<file path="config.mk">
export PLATFORM = asap7
export DESIGN_NAME = apb_master
export DESIGN_NICKNAME = d
export VERILOG_FILES = /design/src/rtl/apb_master.sv
export SDC_FILE = /design/constraint.sdc
export NUM_CORES = 1
export LEC_CHECK = 0
export BUFFER_PORTS_ARGS = -buffer_cell BUFx2_ASAP7_75t_R
export CAP_MARGIN = 20
export CORE_AREA = 0.8 0.8 6.8 7
export CORNER = WC
export DETAILED_ROUTE_END_ITERATION = 10
export DIE_AREA = 0 0 7.6 7.8
export GPL_TIMING_DRIVEN = 1
export PLACE_DENSITY_LB_ADDON = 0.3
export SKIP_LAST_GASP = 1
export SYNTH_ARGS = -nofsm -noshare
export SYNTH_HDL_FRONTEND = slang
export SYNTH_SLANG_ARGS = --single-unit
</file>
<file path="constraint.sdc">
# times in ps, capacitances in fF
create_clock -name Pclk -period 470 [get_ports Pclk]
set_input_delay 70.5 -clock Pclk [delete_from_list [all_inputs] [get_ports Pclk]]
set_output_delay 70.5 -clock Pclk [all_outputs]
set_load 5 [all_outputs]
</file>
<file path="src/rtl/apb_master.sv">
// apb_master: single-outstanding APB master that bridges a local request interface
// (newd/Addr/datain/wr) onto a 4-bit address / 8-bit data APB bus.
//
// Ports:
//   Pclk     - clock, rising edge
//   Presetn  - asynchronous reset, active-HIGH despite the name
//   Addr     - request address         datain - request write data
//   wr       - request direction (1 = write)
//   newd     - request valid (level)
//   PRdata   - APB read data           Pready - APB slave ready
//   Psel     - APB select              Penable - APB enable
//   Pslverr  - master-generated abort flag (watchdog timeout)
//   Paddr    - APB address             PWdata - APB write data
//   Pwrite   - APB direction           dataout - last completed read data
//
// Optional feature: define APB_MASTER_TIMEOUT_EN to enable the ACCESS-phase
// watchdog (parameter TIMEOUT, default 15). Without it ACCESS waits forever and
// Pslverr is tied low.
module apb_master #(
`ifdef APB_MASTER_TIMEOUT_EN
  parameter int unsigned TIMEOUT = 15,
`endif
  localparam int unsigned AW = 4,
  localparam int unsigned DW = 8
) (
  input  logic          Pclk,
  input  logic          Presetn,
  input  logic [AW-1:0] Addr,
  input  logic [DW-1:0] datain,
  input  logic          wr,
  input  logic          newd,
  input  logic [DW-1:0] PRdata,
  input  logic          Pready,
  output logic          Psel,
  output logic          Penable,
  output logic          Pslverr,
  output logic [AW-1:0] Paddr,
  output logic [DW-1:0] PWdata,
  output logic          Pwrite,
  output logic [DW-1:0] dataout
);

  typedef enum logic [1:0] {IDLE, SETUP, ACCESS} state_t;

  state_t          state_q, state_d;
  logic            psel_d, penable_d, pwrite_d;
  logic [AW-1:0]   paddr_d;
  logic [DW-1:0]   pwdata_d, dataout_d;

`ifdef APB_MASTER_TIMEOUT_EN
  localparam int unsigned CW = (TIMEOUT < 2) ? 1 : $clog2(TIMEOUT);
  logic [CW-1:0]   wcnt_q, wcnt_d;
  logic            pslverr_d;
`endif

  // Next-state and next-output logic; outputs are the registered copies of *_d.
  always_comb begin
    state_d   = state_q;
    psel_d    = 1'b0;
    penable_d = 1'b0;
    paddr_d   = Paddr;
    pwdata_d  = PWdata;
    pwrite_d  = Pwrite;
    dataout_d = dataout;
`ifdef APB_MASTER_TIMEOUT_EN
    wcnt_d    = wcnt_q;
    pslverr_d = 1'b0;
`endif
    unique case (state_q)
      IDLE: begin
        if (newd) begin
          state_d  = SETUP;
          psel_d   = 1'b1;
          paddr_d  = Addr;
          pwdata_d = datain;
          pwrite_d = wr;
`ifdef APB_MASTER_TIMEOUT_EN
          wcnt_d   = '0;
`endif
        end
      end
      SETUP: begin
        state_d   = ACCESS;
        psel_d    = 1'b1;
        penable_d = 1'b1;
      end
      ACCESS: begin
        if (Pready) begin
          if (!Pwrite) dataout_d = PRdata;
          // Back-to-back: a pending request skips IDLE and goes straight to SETUP.
          if (newd) begin
            state_d  = SETUP;
            psel_d   = 1'b1;
            paddr_d  = Addr;
            pwdata_d = datain;
            pwrite_d = wr;
`ifdef APB_MASTER_TIMEOUT_EN
            wcnt_d   = '0;
`endif
          end else begin
            state_d = IDLE;
          end
        end else begin
`ifdef APB_MASTER_TIMEOUT_EN
          // Abort on the TIMEOUT-th consecutive not-ready edge.
          if (wcnt_q == CW'(TIMEOUT - 1)) begin
            state_d   = IDLE;
            pslverr_d = 1'b1;
          end else begin
            wcnt_d    = wcnt_q + CW'(1);
            psel_d    = 1'b1;
            penable_d = 1'b1;
          end
`else
          psel_d    = 1'b1;
          penable_d = 1'b1;
`endif
        end
      end
      default: state_d = IDLE;
    endcase
  end

  // State and output registers.
  always_ff @(posedge Pclk or posedge Presetn) begin
    if (Presetn) begin
      state_q <= IDLE;
      Psel    <= 1'b0;
      Penable <= 1'b0;
      Paddr   <= '0;
      PWdata  <= '0;
      Pwrite  <= 1'b0;
      dataout <= '0;
`ifdef APB_MASTER_TIMEOUT_EN
      wcnt_q  <= '0;
      Pslverr <= 1'b0;
`endif
    end else begin
      state_q <= state_d;
      Psel    <= psel_d;
      Penable <= penable_d;
      Paddr   <= paddr_d;
      PWdata  <= pwdata_d;
      Pwrite  <= pwrite_d;
      dataout <= dataout_d;
`ifdef APB_MASTER_TIMEOUT_EN
      wcnt_q  <= wcnt_d;
      Pslverr <= pslverr_d;
`endif
    end
  end

`ifndef APB_MASTER_TIMEOUT_EN
  assign Pslverr = 1'b0;
`endif

endmodule

</file>
==> out/metrics.yaml, run 1 <==
global_route:
  grt_max_degree: 16
  grt_usage_pct: 6.916
  grt_remaining_overflow: 0
  grt_first_pass_wirelength_um: 521
  grt_pass1_vias: 1267
cts:
  cts_resized: 0
  cts_tree: "built"
  cts_buffer_depth: 2
  ctsHoldBuffers: 0
  numCtsBuffers: 3
  clock_latency_ps: 74
  clk_pin_slew_ps: 66
  cts.sinks: 25
  cts_setup_buffers: 0
  h-tree-depth: 1
  cts-root-buf: "BUFx2"
worst_setup_path:
  critPathMaxStageDelay_ps: 123
  ff2ff_path_depth: 5
  crit_required_ps: 516
  worstSetupEndpoint: "PWdata[4]"
  rrSetupSlack_ps: 80
  path_cells: "NOR2x2 > OR3x2 > INVx4 > OR2x2 > OA21x2"
  r2r-start: "state_q[1]"
  end_kind: "flop"
  path_max_fanout: 14
  reg2reg_to: "PWdata[4]"
  cp_data_arrival_time_ps: 436
  critPathLaunchType: "flop"
  path_class: "flop to flop"
  critPathSlowestCell: "DFFASRHQNx1"
  startpoint: "state_q[1]"
timing:
  setup_viol: 0
  fmax_ghz: 2.564
  whs_ps: 13.60
  worst_pin_slew_ps: 135.7
  drv_slew: 0
  rsz0062_at_grt: "no"
  relSlewSlack_pct: 57.61
  min_period_ps: 390.0
  fin_crit_sh_pct: 82.97
  hold_viol: 0
  timing.setup.tns_ps: 0
  skew_ps: 9.059
yosys:
  post-synth-top-count-cell: "INVx1"
  synth_cell_type_count: 17
  synth_area_um2: 17.04
  yosys_warnings: 1
  avgSynthCellArea_um2: 0.1420
  synth_top_area_share_pct: 55.60
  yosysSeqAreaShare_pct: 55.60
  synth.area.top_cells: "DFFASRHQNx1 (56%), INVx1 (9.2%), OA21x2 (7.8%)"
  yosysTopAreaCell: "DFFASRHQNx1"
  synthTopCellsByCount: "INVx1 (36), DFFASRHQNx1 (25), OR2x2 (14), OA21x2 (13)"
  synthFlopType: "DFFASRHQNx1"
  ys_ff_latch: 25
  synthArstFlopShare_pct: 100.0
  syn_inst: 120
cells_and_area:
  drive_above_1_share_pct: 43.98
  diodes: 0
  nets: 217
  area_growth_pct: 33.02
die:
  coreArea_um2: 35.28
  die_y_um: 7.800
  placementRows: 22
  die-area_um2: 59.28
  die_x_um: 7.600
  num_io_pins: 49
  start_util_pct: 48.31
routing:
  ant_nets: 0
  wl_um: 303
  wire_per_inst_um: 1.289
  drc: 0
  dr.pass1.iters: 2
  drt-initial-drc-count: 28
  vias: 1193
  vias_per_cell: 5.077
placement:
  hpwlAfterDp_um: 257.7
  gp_congestion: 0.4872
  port_buffers: 47
power_and_ir_drop:
  vdd_drop_max_mv: 2.435
  power_leakage_nw: 192.2
  powerDensity_nw_per_um2: 8258
hold_path:
  hp-class: "input pin to async pin"
flow_run:
  cap_violations: 0
run_status:
  outcome: "complete, no violations"
[through the flow]
step                setup slack [ps]  instance area (um2)  std cells  util (%)  total power, mW
floorplan                      129.5                18.09        144         -           0.1416
global placement               95.33                22.25        231     63.06           0.1617
detailed placement             90.24                22.25        231     63.06           0.1632
CTS                            81.41                22.67        235     64.26           0.1886
global route                   64.63                22.67        235     64.26           0.1944
finish                         80.03                22.67        235     64.26           0.1872
[per-layer routing]
layer | track usage, % | wire, um | share of wire, % | vias to the layer above
M7 | 0 | 0 | 0 | -
M1 | - | - | - | 481
M5 | 3.265 | 17 | 5.6 | 0
M6 | 0 | 0 | 0 | 0
M4 | 2.449 | 27 | 8.9 | 25
M2 | 13.50 | 110 | 36 | 615
M3 | 14.71 | 148 | 49 | 72
[worst max-delay path, delay by kind of cell (launching register included)]
kind | cells | cell delay (ps)
compound gates | 1 | 30
buf+inv | 1 | 40
flops | 1 | 123
simple gates | 3 | 166
[where the power goes]
group / switching (mW) / internal, mW
Combinational: 0.0497 / 0.0334
Sequential: 0.00921 / 0.0684
Clock: 0.0142 / 0.0122
Total: 0.0731 / 0.114
[cells in the final DEF, fill, tap and decap left out]
cell type    instances
BUFx2               52
INVx1               36
DFFASRHQNx1         25
TIEHIx1             25
OR2x2               14
OA21x2              13
AND5x1               8
AOI21x1              8
AO21x1               3
NOR2x2               1
OR3x2                1
INVx4                1
OR4x1                1
AND2x2               1
TIELOx1              1
BUFx10               1
[final cells by class]
class | count | area, um2
clock buffers | 4 | 0.4228
fillers | 218 | 12.61
inverters | 37 | 1.662
multi-input cells | 50 | 5.118
flip-flops and latches | 25 | 9.477
well taps | 44 | 1.283
tie cells | 26 | 1.137
repair buffers | 49 | 3.572
[registers in the layout, summed over array words and instances (netlist names)]
| signal | cells |
|---|---|
| PWdata | 8 |
| Paddr | 4 |
| Penable | 1 |
| Psel | 1 |
| Pwrite | 1 |
| dataout | 8 |
| state_q | 2 |
[kinds of logic after synthesis]
logic type             share of synthesized area, %
AND/OR/NAND/NOR                               15.23
buffers and inverters                         13.86
AO/OA/AOI/OAI                                 14.80
flip-flops                                    55.60
other                                        0.5133
[how the worst min path moves through the flow]
stage	from	cells past startpoint	slack, ps	to
final	Presetn	2	14	dataout[4]
after global routing	datain[1]	2	12	PWdata[1]
after CTS	Presetn	2	16	dataout[4]
after detailed placement	dataout[1]	1	85	dataout[1]
after global placement	dataout[5]	1	84	dataout[5]
after floorplan	dataout[0]	1	81	dataout[0]
Power figures use the tool's default switching activity.
==> run 2, diff against run 1 <==
clock period = 360 ps   (was 470 ps; I/O delays follow)
==> run 2 against run 1 <==
  * Non-clock buffer count up 16
  * Largest cell class unchanged
  * Critical endpoint is now PWdata[2]
  * Critical path type unchanged
  * Largest power group unchanged
  * Clock-buffer cell count is the same
  * Global-route usage up 0.25 points
  * Maximum frequency grew 13%
  * Via count grew 6.2%
==> out/metrics.yaml, run 2 (synthesis results as in run 1) <==
flow_run:
  cap_violations: 0  # unchanged
die:
  placementRows: 22  # unchanged
  die-area_um2: 59.28  # unchanged
  die_y_um: 7.800  # unchanged
  die_x_um: 7.600  # unchanged
  coreArea_um2: 35.28  # unchanged
  num_io_pins: 49  # unchanged
  start_util_pct: 48.31  # unchanged
routing:
  vias_per_cell: 5.048  # -0.57%
  wire_per_inst_um: 1.299  # +0.73%
  drc: 0  # unchanged
  vias: 1267  # +6.2%
  dr.pass1.iters: 3  # +1
  ant_nets: 0  # unchanged
  drt-initial-drc-count: 20  # -29%
  wl_um: 326  # +7.6%
timing:
  hold_viol: 0  # unchanged
  worst_slack_ps: 15.42  # -64.60 ps
  fin_crit_sh_pct: 95.72  # +13 points
  skew_ps: 7.607  # -1.452 ps
  drv_slew: 0  # unchanged
  worst_pin_slew_ps: 132.5  # -3.172 ps
  rsz0062_at_grt: "no"
  timing.setup.tns_ps: 0  # unchanged
  relSlewSlack_pct: 58.60  # +0.99 points
  min_period_ps: 344.6  # -45.40 ps
  setup_viol: 0  # unchanged
  fmax_ghz: 2.902  # +13%
global_route:
  grt_pass1_vias: 1299  # +2.5%
  grt_first_pass_wirelength_um: 536  # +2.9%
  grt_remaining_overflow: 0  # unchanged
  grt_usage_pct: 7.168  # +0.25 points
  grt_max_degree: 18  # +2
cells_and_area:
  diodes: 0  # unchanged
  fin_area_um2: 23.72  # +4.6%
  area_growth_pct: 39.18
  final_common_cell: "BUFx2"
  nets: 233  # +7.4%
  final_core_util_pct: 67.23  # +3.0 points
  drive_above_1_share_pct: 48.31  # +4.3 points
  top_regs: "PWdata: 8 flops, dataout: 8 flops, Paddr: 4 flops"
  multi_input_area_um2: 5.118  # unchanged
  final_cell_mix: "BUFx2 (68), INVx1 (36), DFFASRHQNx1 (25), TIEHIx1 (25), OR2x2 (14)"
  fill_cells: 187  # -14%
  register_area_um2: 9.477  # unchanged
cts:
  numCtsBuffers: 3  # unchanged
  cts_tree: "built"
  clock_latency_ps: 72  # -2 ps
  cts.sinks: 25  # unchanged
  h-tree-depth: 1  # unchanged
  cts_buffer_depth: 2  # unchanged
  cts_resized: 0  # unchanged
  clk_pin_slew_ps: 62  # -3 ps
  cts_setup_buffers: 0  # unchanged
  cts-root-buf: "BUFx2"
worst_setup_path:
  crit_required_ps: 406  # -110 ps
  path_class: "flop to flop"
  r2r-start: "state_q[1]"
  cp_data_arrival_time_ps: 391  # -46 ps
  end_kind: "flop"
  rrSetupSlack_ps: 15  # -65 ps
  critPathLaunchType: "flop"
  reg2reg_to: "PWdata[2]"
  ff2ff_path_depth: 5  # unchanged
  path_max_fanout: 14  # unchanged
hold_path:
  hp-class: "input pin to async pin"
placement:
  hpwlAfterDp_um: 257.5  # about the same
  place_ws_ps: 28.08  # -62.16 ps
  port_buffers: 47  # unchanged
  gp_congestion: 0.4894  # +0.45%
  dpl_cell_area_um2: 22.41  # +0.72%
power_and_ir_drop:
  vdd_drop_max_mv: 3.214  # +32%
  power_leakage_nw: 204.6  # +6.5%
  powerDensity_nw_per_um2: 10120  # +23%
  finalPower_mw: 0.2400  # +28%
run_status:
  outcome: "complete, no violations"
-- run 2: cell types whose count changed in the layout (fill, tap and decap cells not counted) --
cell,before,now
BUFx3,0,1
BUFx10,1,0
BUFx2,52,68
-- run 2: through the flow --
step	std cells	hold WS, ps
finish	251	21.01
global route	251	21.81
CTS	238	2.329
detailed placement	233	84.77
global placement	233	83.72
floorplan	144	68.85
-- run 2: layout make-up --
class / count / area share [%]
flip-flops and latches: 25 / 39.95
clock buffers: 4 / 1.229
multi-input cells: 50 / 21.57
repair buffers: 65 / 20.04
inverters: 37 / 7.007
tie cells: 26 / 4.794
well taps: 44 / 5.409
-- run 2: per-layer routing --
metal | vias to the layer above | wire length (um) | GRT usage (%) | share of wire, %
M1 | 513 | - | - | -
M2 | 649 | 118 | 14.27 | 36
M3 | 81 | 161 | 15.67 | 49
M4 | 24 | 30 | 2.519 | 9.2
M5 | 0 | 16 | 2.506 | 4.9
M6 | 0 | 0 | 0 | 0
M7 | - | 0 | 0 | 0
-- run 2: worst max-delay path by stage --
stage                end       start
2_1_floorplan     Pwrite  state_q[1]
3_3_place_gp   PWdata[7]  state_q[1]
3_5_place_dp   PWdata[7]  state_q[1]
4_1_cts        PWdata[0]  state_q[1]
5_1_grt        PWdata[1]  state_q[1]
6_report       PWdata[2]  state_q[1]
-- run 2: where the power goes --
part	switching (mW)	leakage [nW]	total [mW]	internal (mW)
registers	0.0110	65.8	0.100	0.0893
logic	0.0668	135	0.113	0.0459
clock network	0.0180	3.77	0.0268	0.00884
-- run 2: critical path: stages (launching register included) --
cell and delay [ps]:
DFFASRHQNx1 121, NOR2x2 37, OR3x2 67, INVx4 28, OR2x2 34, OA21x2 30
-- run 2: repair_timing --
item,4_1_cts,5_1_grt
hold buffers,1,13
setup endpoints to repair,0,0
hold endpoints to repair,8,13
==> run 3, diff against run 2 <==
CORE_AREA = 0.8 0.8 7.1 7.3   (was 0.8 0.8 6.8 7)
CTS_BUF_LIST = BUFx16f_ASAP7_75t_R   (was unset)
DIE_AREA = 0 0 7.9 8.1   (was 0 0 7.6 7.8)
clock period = 310 ps   (was 360 ps; I/O delays follow)
==> run 3 against run 2 <==
  * The flow now finishes with violations (setup timing)
  * Hold slack gained 10 ps
  * Maximum frequency grew 11%
  * Register-to-register slack lost 17 ps
  * Total power grew 36%
  * Critical path type unchanged
  * Largest cell class unchanged
==> out/metrics.yaml, run 3 (synthesis results as in run 1) <==
worst_setup_path:
  critPathSlowestCell: "DFFASRHQNx1"
  crit_required_ps: 330  # -77 ps
  path_class: "flop to flop"
  critPathMaxStageDelay_ps: 99  # -22 ps
  path_cells: "NOR2x2 > OR3x2 > INVx4 > OR2x2 > OA21x2"
  end_kind: "flop"
  cp_data_arrival_time_ps: 331  # -60 ps
  path_max_fanout: 14  # unchanged
  critPathLaunchType: "flop"
cells_and_area:
  drive_above_1_share_pct: 46.43  # -1.9 points
  register_area_um2: 9.477  # unchanged
  multi_input_area_um2: 5.132  # +0.28%
  top_regs: "PWdata: 8 flops, dataout: 8 flops, Paddr: 4 flops"
  area_growth_pct: 39.52
  final_cell_mix: "BUFx2 (54), INVx1 (35), DFFASRHQNx1 (25), TIEHIx1 (25), OR2x2 (14)"
  fill_cells: 230  # +23%
  fin_area_um2: 23.78  # +0.25%
  nets: 222  # -4.7%
  diodes: 0  # unchanged
  final_common_cell: "BUFx2"
  final_cells: 244  # -2.8%
timing:
  relSlewSlack_pct: 48.71  # -9.9 points
  fmax_ghz: 3.210  # +11%
  setup_viol: 6  # +6
  skew_ps: 2.399  # -5.208 ps
  worst_slack_ps: -1.523  # -16.95 ps
  hold_viol: 0  # unchanged
  worst_pin_slew_ps: 164.1  # +31.64 ps
  drv_slew: 0  # unchanged
  rsz0062_at_grt: "yes"
  min_period_ps: 311.5  # -33.05 ps
  fin_crit_sh_pct: 100.5  # +4.8 points
power_and_ir_drop:
  power_leakage_nw: 213.4  # +4.3%
  vdd_drop_max_mv: 3.353  # +4.3%
  powerDensity_nw_per_um2: 13740  # +36%
cts:
  h-tree-depth: 1  # unchanged
  clock_latency_ps: 51  # -21 ps
  cts.sinks: 25  # unchanged
  cts_buffer_depth: 2  # unchanged
  clk_pin_slew_ps: 16  # -46 ps
  cts-root-buf: "BUFx16f"
  numCtsBuffers: 3  # unchanged
  cts_tree: "built"
die:
  coreArea_um2: 40.59  # +15%
  placementRows: 24  # +9.1%
  num_io_pins: 49  # unchanged
  die_y_um: 8.100  # +3.8%
  die_x_um: 7.900  # +3.9%
  die-area_um2: 63.99  # +7.9%
  start_util_pct: 41.99  # -6.3 points
routing:
  drc: 0  # unchanged
  wl_um: 310  # -4.9%
  dr.pass1.iters: 2  # -1
  drt-initial-drc-count: 20  # unchanged
  ant_nets: 0  # unchanged
  vias_per_cell: 5.004  # -0.87%
  wire_per_inst_um: 1.270  # -2.2%
  vias: 1221  # -3.6%
placement:
  dpl_cell_area_um2: 22.74  # +1.5%
  hpwlAfterDp_um: 255.6  # -0.74%
  port_buffers: 47  # unchanged
  gp_congestion: 0.5284  # +8.0%
  place_inst: 240  # +3.0%
run_status:
  violations: "setup timing"
  outcome: "complete, but fails checks"
global_route:
  busiest_layer: "M3"
  grtUsagem2_pct: 12.96  # -1.3 points
  grt_max_degree: 26  # +8
  grt_first_pass_wirelength_um: 546  # +1.9%
  grt_remaining_overflow: 0  # unchanged
  grt_usage_pct: 6.732  # -0.44 points
  grtUsagem4_pct: 3.053  # +0.53 points
  grt_pass1_vias: 1328  # +2.2%
  grt_use_m3_pct: 14.66  # -1.0 points
flow_run:
  cap_violations: 0  # unchanged
hold_path:
  hp-class: "input pin to flop"
-- run 3: area by class of cell --
cell class,instances,area share (%)
flip-flops and latches,25,39.85
repair buffers,54,16.55
multi-input cells,50,21.58
inverters,37,7.051
well taps,48,5.886
tie cells,26,4.782
clock buffers,3,4.047
clock inverters,1,0.2452
-- run 3: power by group --
group	internal, mW	switching, mW
logic	0.0524	0.0777
clock network	0.0531	0.0256
registers	0.105	0.0128
-- run 3: routing by layer --
metal	vias up	wire length, um
M7	-	0
M6	0	0
M5	0	13
M4	25	31
M3	72	161
M2	633	103
M1	491	-
-- run 3: final timing paths --
check	start	slack [ps]	cells after the start	to
min reg2reg	dataout[2]	85	1	dataout[2]
max in group asynchronous	Presetn	212	3	state_q[1]
max reg2reg	state_q[1]	-2	5	PWdata[3]
min	datain[0]	31	2	PWdata[0]
min in group asynchronous	Presetn	61	3	dataout[6]
max	state_q[1]	-2	5	PWdata[3]
-- run 3: timing repair --
item,4_1_cts,5_1_grt
hold buffers,0,0
setup endpoints to repair,15,21
setup buffers,0,0
gates resized for setup,1,0
-- run 3: worst max-delay path, delay by kind of cell (launching register included) --
kind                   cells  cell delay [ps]
flip-flops                 1               99
buffers and inverters      1               28
AO/OA/AOI/OAI              1               30
AND/OR/NAND/NOR            3              121
-- run 3: per-stage QoR --
step                      power [mW]  utilization (%)  hold WS (ps)  setup TNS [ps]  setup slack [ps]
after CTS                     0.3290            58.58         30.85          -6.665            -1.602
after detailed placement      0.2503            56.03         86.15          -67.00            -11.31
final                         0.3268            58.58         30.97          -6.384            -1.523
after global routing          0.3387            58.58         29.75          -130.2            -9.595
after global placement        0.2477            56.03         84.29          -9.329            -1.380
after floorplan               0.2150                -         61.35          -266.6            -27.28
